## config.mk

```make
export PLATFORM = asap7
export DESIGN_NAME = mem_ctrl
export DESIGN_NICKNAME = d
export VERILOG_FILES = /design/src/rtl/mem_ctrl_pkg.sv /design/src/rtl/mem_ctrl.sv
export SDC_FILE = /design/constraint.sdc
export NUM_CORES = 1
export LEC_CHECK = 0
export BUFFER_PORTS_ARGS = -buffer_cell BUFx2_ASAP7_75t_R
export CAP_MARGIN = 0
export CORE_MARGIN = 3
export CORE_UTILIZATION = 59
export CORNER = BC
export CTS_CLUSTER_SIZE = 40
export DETAILED_ROUTE_END_ITERATION = 12
export PLACE_DENSITY = 0.82
export SYNTH_ARGS = -nofsm -noshare
export SYNTH_HDL_FRONTEND = slang
export SYNTH_SLANG_ARGS = --single-unit
```

## constraint.sdc

```tcl
# times in ps, capacitances in fF
create_clock -name clk -period 590 [get_ports clk]
set_clock_uncertainty 5 [all_clocks]
set_input_delay 147.5 -clock clk [delete_from_list [all_inputs] [get_ports clk]]
set_output_delay 147.5 -clock clk [all_outputs]
set_load 5 [all_outputs]
```

## src/rtl/mem_ctrl_pkg.sv

```systemverilog
// Shared definitions for the memory controller: address type, block width,
// I/O window and FSM state encoding.
package mem_ctrl_pkg;

    localparam int ADDR_W                 = 32;
    localparam int ICACHE_INST_BLOCK_SIZE = 128;
    localparam int FETCH_BYTES            = ICACHE_INST_BLOCK_SIZE / 8;

    typedef logic [ADDR_W-1:0] addr_t;

    // I/O window is 0x30000..0x3FFFF: upper half-word equal to 0x0003
    localparam addr_t IO_BASE      = 32'h0003_0000;
    localparam addr_t IO_SPAN_MASK = 32'hFFFF_0000;

    typedef enum logic [1:0] {
        IDLE   = 2'd0,
        IFETCH = 2'd1,
        LOAD   = 2'd2,
        STORE  = 2'd3
    } state_t;

    function automatic logic is_io(input addr_t a);
        return (a & IO_SPAN_MASK) == IO_BASE;
    endfunction

endpackage

```

## src/rtl/mem_ctrl.sv

```systemverilog
// Byte-serial RAM controller arbitrating between instruction fetch (16-byte
// blocks) and load/store unit accesses, with rollback and I/O back-pressure.
module mem_ctrl
    import mem_ctrl_pkg::*;
(
    input  logic                              clk,
    input  logic                              rst,
    input  logic                              rdy,
    input  logic [7:0]                        mem_din,
    output logic [7:0]                        mem_dout,
    output addr_t                             mem_a,
    output logic                              mem_wr,
    input  logic                              io_buffer_full,
    input  logic                              ifetch_en,
    input  addr_t                             ifetch_addr,
    input  logic                              ifetch_rollback,
    output logic                              ifetch_finish,
    output logic [ICACHE_INST_BLOCK_SIZE-1:0] ifetch_block,
    input  logic                              lsb_en,
    input  logic                              lsb_wr,
    input  addr_t                             lsb_addr,
    input  logic [2:0]                        lsb_size,
    input  logic [31:0]                       lsb_wdata,
    output logic                              lsb_finish,
    output logic [31:0]                       lsb_rdata,
    input  logic                              rob_rollback,
    output state_t                            fsm_state
);

    state_t                            state, state_nx;
    logic [4:0]                        cnt;
    logic [4:0]                        len;
    addr_t                             base;
    logic [31:0]                       wdata;
    logic [ICACHE_INST_BLOCK_SIZE-1:0] asm_q, asm_nx;
    logic                              rdy_q;
    logic [7:0]                        din_q, din_byte;
    logic [3:0]                        cap_idx;

    logic   fin_busy, accept_lsb, accept_if;
    logic   rd_abort, rd_done, rd_issue, rd_capture;
    addr_t  st_base, st_a;
    logic [4:0]  st_idx;
    logic [31:0] st_data;
    logic [7:0]  st_byte;
    logic   st_stall, st_done;

    assign fsm_state = state;

    always_ff @(posedge clk) begin
        if (rst)
            state <= IDLE;
        else if (rdy)
            state <= state_nx;
    end

    always_comb begin
        state_nx = state;
        case (state)
            IDLE: begin
                if (accept_lsb)
                    state_nx = lsb_wr ? STORE : LOAD;
                else if (accept_if)
                    state_nx = IFETCH;
            end
            IFETCH, LOAD: begin
                if (rd_abort || rd_done)
                    state_nx = IDLE;
            end
            STORE: begin
                if (st_done)
                    state_nx = IDLE;
            end
            default: state_nx = IDLE;
        endcase
    end

    always_comb begin
        // No acceptance while a finish is showing: requesters still hold enable then
        fin_busy   = ifetch_finish | lsb_finish;
        accept_lsb = lsb_en & ~rob_rollback & ~fin_busy;
        accept_if  = ifetch_en & ~lsb_en & ~rob_rollback & ~ifetch_rollback & ~fin_busy;

        rd_abort   = rob_rollback | ((state == IFETCH) & ifetch_rollback);
        rd_done    = (cnt == len + 5'd1);
        rd_issue   = (cnt < len);
        rd_capture = (cnt >= 5'd2);

        // In IDLE the first store byte is issued straight from the request
        st_base  = (state == IDLE) ? lsb_addr : base;
        st_idx   = (state == IDLE) ? 5'd0 : cnt;
        st_data  = (state == IDLE) ? lsb_wdata : wdata;
        st_a     = st_base + {27'd0, st_idx};
        st_byte  = st_data[{st_idx[1:0], 3'b000} +: 8];
        st_stall = is_io(st_a) & io_buffer_full;
        st_done  = (cnt == len);

        // After an rdy stall the RAM has moved on; the wanted byte sits in din_q
        din_byte = rdy_q ? mem_din : din_q;
        cap_idx  = cnt[3:0] - 4'd2;
        asm_nx   = asm_q;
        asm_nx[{cap_idx, 3'b000} +: 8] = din_byte;
    end

    always_ff @(posedge clk) begin
        if (rst) begin
            rdy_q <= 1'b1;
            din_q <= 8'd0;
        end else begin
            rdy_q <= rdy;
            din_q <= din_byte;
        end
    end

    always_ff @(posedge clk) begin
        if (rst) begin
            cnt           <= 5'd0;
            len           <= 5'd0;
            base          <= '0;
            wdata         <= 32'd0;
            asm_q         <= '0;
            mem_a         <= '0;
            mem_dout      <= 8'd0;
            mem_wr        <= 1'b0;
            ifetch_finish <= 1'b0;
            lsb_finish    <= 1'b0;
            ifetch_block  <= '0;
            lsb_rdata     <= 32'd0;
        end else if (rdy) begin
            mem_a         <= '0;
            mem_wr        <= 1'b0;
            ifetch_finish <= 1'b0;
            lsb_finish    <= 1'b0;
            case (state)
                IDLE: begin
                    if (accept_lsb) begin
                        base  <= lsb_addr;
                        len   <= {2'b00, lsb_size};
                        wdata <= lsb_wdata;
                        asm_q <= '0;
                        if (lsb_wr) begin
                            if (!st_stall) begin
                                mem_a    <= st_a;
                                mem_dout <= st_byte;
                                mem_wr   <= 1'b1;
                                cnt      <= 5'd1;
                            end else begin
                                cnt <= 5'd0;
                            end
                        end else begin
                            mem_a <= lsb_addr;
                            cnt   <= 5'd1;
                        end
                    end else if (accept_if) begin
                        base  <= ifetch_addr;
                        len   <= 5'(FETCH_BYTES);
                        asm_q <= '0;
                        mem_a <= ifetch_addr;
                        cnt   <= 5'd1;
                    end
                end
                IFETCH, LOAD: begin
                    if (rd_abort) begin
                        cnt <= 5'd0;
                    end else begin
                        if (rd_issue)
                            mem_a <= base + {27'd0, cnt};
                        if (rd_capture)
                            asm_q <= asm_nx;
                        if (rd_done) begin
                            cnt <= 5'd0;
                            if (state == IFETCH) begin
                                ifetch_finish <= 1'b1;
                                ifetch_block  <= asm_nx;
                            end else begin
                                lsb_finish <= 1'b1;
                                lsb_rdata  <= asm_nx[31:0];
                            end
                        end else begin
                            cnt <= cnt + 5'd1;
                        end
                    end
                end
                STORE: begin
                    // Stores are committed: rollback is deliberately ignored here
                    if (st_done) begin
                        lsb_finish <= 1'b1;
                        cnt        <= 5'd0;
                    end else if (!st_stall) begin
                        mem_a    <= st_a;
                        mem_dout <= st_byte;
                        mem_wr   <= 1'b1;
                        cnt      <= cnt + 5'd1;
                    end
                end
                default: cnt <= 5'd0;
            endcase
        end
    end

endmodule

```

* Word level (Yosys, flattened, before mapping)
Cells that the tools add are included.
Word-level totals: latch bits 0, memory bits (writable) 0, ROM bits 0, memories 0, bits of input ports 116, flip-flop bits (word level) 416
Operators by class: bitwise logic cells 16, $mul 0, shifts and indexed selects 3, reductions and logical operators 14, equality and inequality tests 15, divide/modulo/power cells 0, add/subtract/negate cells 6, order comparisons 2, mux-type cells 56
Operators with widths (count):
- $mux 128 | 4
- $mux 32 | 11
- $pmux 128 s2 | 1
- $bwmux 128 | 1
- $shift 8x9->128 const A | 1
- $shiftx 8x9->128 | 1
- $pmux 32 s3 | 1
- $add 32x5->32 | 2
- $mux 5 | 10
- $mux 8 | 5
- $shiftx 32x6->8 | 1
- $reduce_and 5->1 | 4
- $eq 16x2->1 const B | 1
- $pmux 8 s2 | 1
- $pmux 5 s3 | 1
- $mux 1 | 14
- $ne 2x2->1 const B | 7
- $add 5x1->5 const B | 2
- $eq 5x5->1 | 2
- $neg 7->9 | 1
- $reduce_and 3->1 | 3
- $and 1x1->1 | 8
- $mux 2 | 4
- $ne 3x3->1 const B | 2
- 14 further kinds | 24

* Longest topological paths before layout
word-level depth 9, depth in mapped cells 16, gate-level depth less buffers 12

* Worst setup path before layout
Ideal clock, no wire load.
path kind input to register, from input lsb_addr[7], to register mem_a[15], stages on the path 11, slack 153.5 ps, required time 574.9 ps, arrival time 421.4 ps, setup time 10.1 ps, cell sequence AND4x1 > OA222x2 > AND4x1 > AND4x1 > XNOR2x2 > AND4x1 > AND5x2 > NAND2x2 > BUFx6f > AO221x1 > OA211x2
Between the ends: cells in the longest elaborated chain, start to end 8
RTL lines:
- start: declaration | line mem_ctrl.sv:21 | input addr_t lsb_addr,
- $mux 32 * | line mem_ctrl.sv:90 | st_base = (state == IDLE) ? lsb_addr : base;
- $add 32x5->32 * | line mem_ctrl.sv:93 | st_a = st_base + {27'd0, st_idx};
- $eq 16x2->1 | line mem_ctrl_pkg.sv:23 | return (a & IO_SPAN_MASK) == IO_BASE;
- $and 1x1->1 | line mem_ctrl.sv:95 | st_stall = is_io(st_a) & io_buffer_full;
- $mux 32 * | line mem_ctrl.sv:142, mem_ctrl.sv:189
- $mux 32 | line mem_ctrl.sv:141 | if (lsb_wr) begin
- $mux 32 | line mem_ctrl.sv:136 | if (accept_lsb) begin
- $pmux 32 s3 * | line mem_ctrl.sv:134 | case (state)
- end signal: assignment | line mem_ctrl.sv:143 | mem_a <= st_a;
- end signal: assignment | line mem_ctrl.sv:151 | mem_a <= lsb_addr;
- end signal: assignment | line mem_ctrl.sv:190 | mem_a <= st_a;
- end: declaration | line mem_ctrl.sv:11 | output addr_t mem_a,
Mark *: on every way between the ends. The rest lies on a longest branch, timed or not. A chain may end at the register's enable or synchronous reset.

* Worst setup path after layout
from register cnt[2], to register ifetch_block[124]
Between the ends: cells in the longest elaborated chain, start to end 4
RTL lines:
- start: declaration | line mem_ctrl.sv:31 | logic [4:0] cnt;
- start signal: assignment | line mem_ctrl.sv:180 | cnt <= cnt + 5'd1;
- start signal: assignment | line mem_ctrl.sv:193 | cnt <= cnt + 5'd1;
- $sub 4x2->4 | line mem_ctrl.sv:100 | cap_idx = cnt[3:0] - 4'd2;
- $neg 7->9 | line mem_ctrl.sv:102 | asm_nx[{cap_idx, 3'b000} +: 8] = din_byte;
- $shiftx 8x9->128 / $shift 8x9->128 (equally long branches) | line mem_ctrl.sv:102
- $bwmux 128 | line mem_ctrl.sv:102
- end signal: assignment | line mem_ctrl.sv:174 | ifetch_block <= asm_nx;
- end: declaration | line mem_ctrl.sv:18 | output logic [ICACHE_INST_BLOCK_SIZE-1:0] ifetch_block,
Parallel ways exist; a longest one is shown, timed or not.

==> flow_summary.toml <==
[yosys]
synth_ff_type = "DFFHQNx1"
yosysSeqAreaShare = 0.358
synth_top_area_cell = "DFFHQNx1"
post_synth_num_cell_types = 41
yosysMostFrequentCell = "DFFHQNx1"
synth-seq-cells = 415
ys_warn_count = 1
synthTopCellsByArea = "DFFHQNx1 (36%), OA211x2 (8.6%), NAND2x1 (7.8%)"
async_flop_share = 0
syn-cell-area_um2 = 338
ys_top_cells_by_count = "DFFHQNx1 (415), NAND2x1 (302), INVx1 (282), OA211x2 (248), BUFx2 (232)"
avgSynthCellArea_um2 = 0.129
yosysTopAreaCellShare = 0.358
synthCells = 2610
synth_fp_nets = 2727

[grt]
grt_pass1_vias = 22200
grt_max_degree = 127
grt_pass1_wl_um = 13200
overflow = 0
grt.total_usage = 0.115

[pwr]
switching_power_uw = 652
power_frac_comb = 0.174
powerDensity_mw_per_mm2 = 6450
total_power_mw = 2.32
p_int_mw = 1.67
power_frac_seq = 0.480
irDropWorstVdd_v = 0.00459
pwr-share-clk = 0.346
p_sw_frac = 0.281
power.leakage_nw = 229

[worst_setup_path]
cp_cell_sequence = "INVx1, AND2x2, AO32x1, OA211x2, INVx1, OR3x1, OR2x4, BUFx3, AOI211x1"
worstSetupEndpointType = "flip-flop"
crit_slowest_cell = "DFFHQNx1"
required_ps = 643
crit_path_max_fanout = 84
path_class = "flip-flop to flip-flop"
crit_family = "simple AND/OR/NAND/NOR gates"
cpMostUsedCell = "INVx1"
start_kind = "flip-flop"
worstPathArrival_ps = 574
cpPeakStageDelay_ps = 68
crit_buf_inv = 3

[sta]
setup_tns_ps = 0
setup_ws_ps = 69.1
report.final.hold_viol_count = 0
final_max_slew_viol_count = 7
setup_violations = 0
worst_pin_slew_ps = 322
fmax_ghz = 1.92
slew-limit-headroom = -0.00611
fin_crit_sh = 0.883
rsz0062_at_grt = "false"
final.min_clock_period_ps = 521
hold_ws_ps = 35.3

[drt]
drc_errors = 0
wl_um = 9050
routedWlPerCell_um = 3.10
avgViaCountPerCell = 8.73
num_vias = 25500
dr.pass1.iters = 4
ant_nets = 0
drt_iter0_markers = 777

[cts]
ctsLongestPathBuffers = 3
cts_root_buffer = "BUFx8"
clkSlewWorstSetupHoldPaths_ps = 21
insertion_delay_ps = 75
cts_resized = 0
cts_hold_buf = 0
cts_buffers = 22
cts_setup_buffers = 0
cts_sinks = 415
cts_tree = "done"
h-tree-depth = 1

[status]
violations = "max-slew violations"
status = "finished with violations"

[floorplan]
start_util = 0.602
core_area_um2 = 561
die_x_um = 29.9
dieArea_um2 = 895
die_h_um = 29.9
placementRows = 87
io_pins = 321

[place]
pre_cts_ws_ps = 85.4
dp.cells = 2883
gp_congestion = 0.598
portBuffers = 320
dp_hpwl_um = 6560

[final_layout]
final_layout_size_suffix_gt1_frac = 0.377
seq_area_um2 = 121
area_growth_pct = 6.49
final_cells = 2922
fillers = 2870
multi_input_area_um2 = 186
antenna_cells = 0
final_nets = 2850

[worst_hold_path]
hold_path_class = "flip-flop to flip-flop"

[job]
maxCapViolCount = 0
stage by stage:
step | cell area (um2) | util
floorplan | 338 | -
global placement | 350 | 0.624
detailed placement | 350 | 0.624
CTS | 359 | 0.641
global route | 359 | 0.641
finish | 359 | 0.641
flip-flops by register name, summed over array words and instances, names as in the netlist:
name           count
mem_dout           8
wdata             32
cnt                5
base              32
ifetch_finish      1
din_q              8
mem_a             32
asm_q            128
len                4
rdy_q              1
fsm_state          2
lsb_rdata         32
mem_wr             1
lsb_finish         1
ifetch_block     128
routing by layer:
metal	global-route usage	vias up	routed length [um]
M6	0	0	0
M7	0	-	0
M5	0.0289	0	387
M1	-	9325	-
M2	0.254	13900	3020
M4	0.0412	264	1310
M3	0.232	2029	4320
final cells by class:
cell class / count / share of cell area
inverters: 282 / 0.0344
flip-flops and latches: 415 / 0.337
repair buffers: 343 / 0.0712
multi-input cells: 1669 / 0.517
clock buffers: 34 / 0.0239
clock inverters: 5 / 0.00256
well taps: 174 / 0.0141
final timing paths:
kind              slack (ps)  depth (start not counted)                end              from
setup / recovery          69                          9  ifetch_block[124]            cnt[2]
hold / removal            35                          1   ifetch_block[48]  ifetch_block[48]
setup reg to reg          69                          9  ifetch_block[124]            cnt[2]
hold reg to reg           35                          1   ifetch_block[48]  ifetch_block[48]
placed cells by master (no fill, tap or decap), types with 2 or more instances in the layout:
master      n
DFFHQNx1  415
BUFx2     324
NAND2x1   302
INVx1     281
OA211x2   248
AND2x2    192
AOI211x1  127
OAI22x1   124
OA21x2     93
AO21x1     85
NOR2x1     65
AND3x1     59
AO32x1     51
OR3x1      47
AO221x1    46
OR2x2      44
OAI21x1    32
XOR2x2     30
AOI21x1    29
XNOR2x2    27
AND4x1     27
BUFx16f    19
BUFx3      19
OR4x1       5
OA22x2      5
OR5x1       4
INVx3       4
AO22x1      4
BUFx12      4
BUFx6f      4
AND5x1      3
MAJx2       3
NAND2x2     3
OA222x2     3
BUFx8       3
AO31x2      2
BUFx4f      2
kinds of logic (layout without fill, tap and decap cells):
logic type	count (synthesis)	in the layout	share of synthesized area
adders and majority gates	4	4	0.00177
buffers and inverters	526	664	0.0910
AOI/OAI and AO/OA	850	850	0.321
DFF	415	415	0.358
and+or+nand+nor	757	757	0.200
xor gates and xnor gates	58	58	0.0276
worst register-to-register path: stages, from the launching register on:
cell and delay (ps):
DFFHQNx1 68, INVx1 40, AND2x2 30, AO32x1 20, OA211x2 21, INVx1 6, OR3x1 58, OR2x4 76
BUFx3 161, AOI211x1 21
power groups by stage:
stage               Clock [mW]  Combinational [mW]  Sequential (mW)
floorplan                    0               0.347             1.14
global placement             0               0.394             1.15
detailed placement           0               0.397             1.15
CTS                      0.798               0.398             1.12
global route             0.827               0.414             1.11
finish                   0.801               0.404             1.11
No activity file was read; power rests on OpenSTA's default activity.
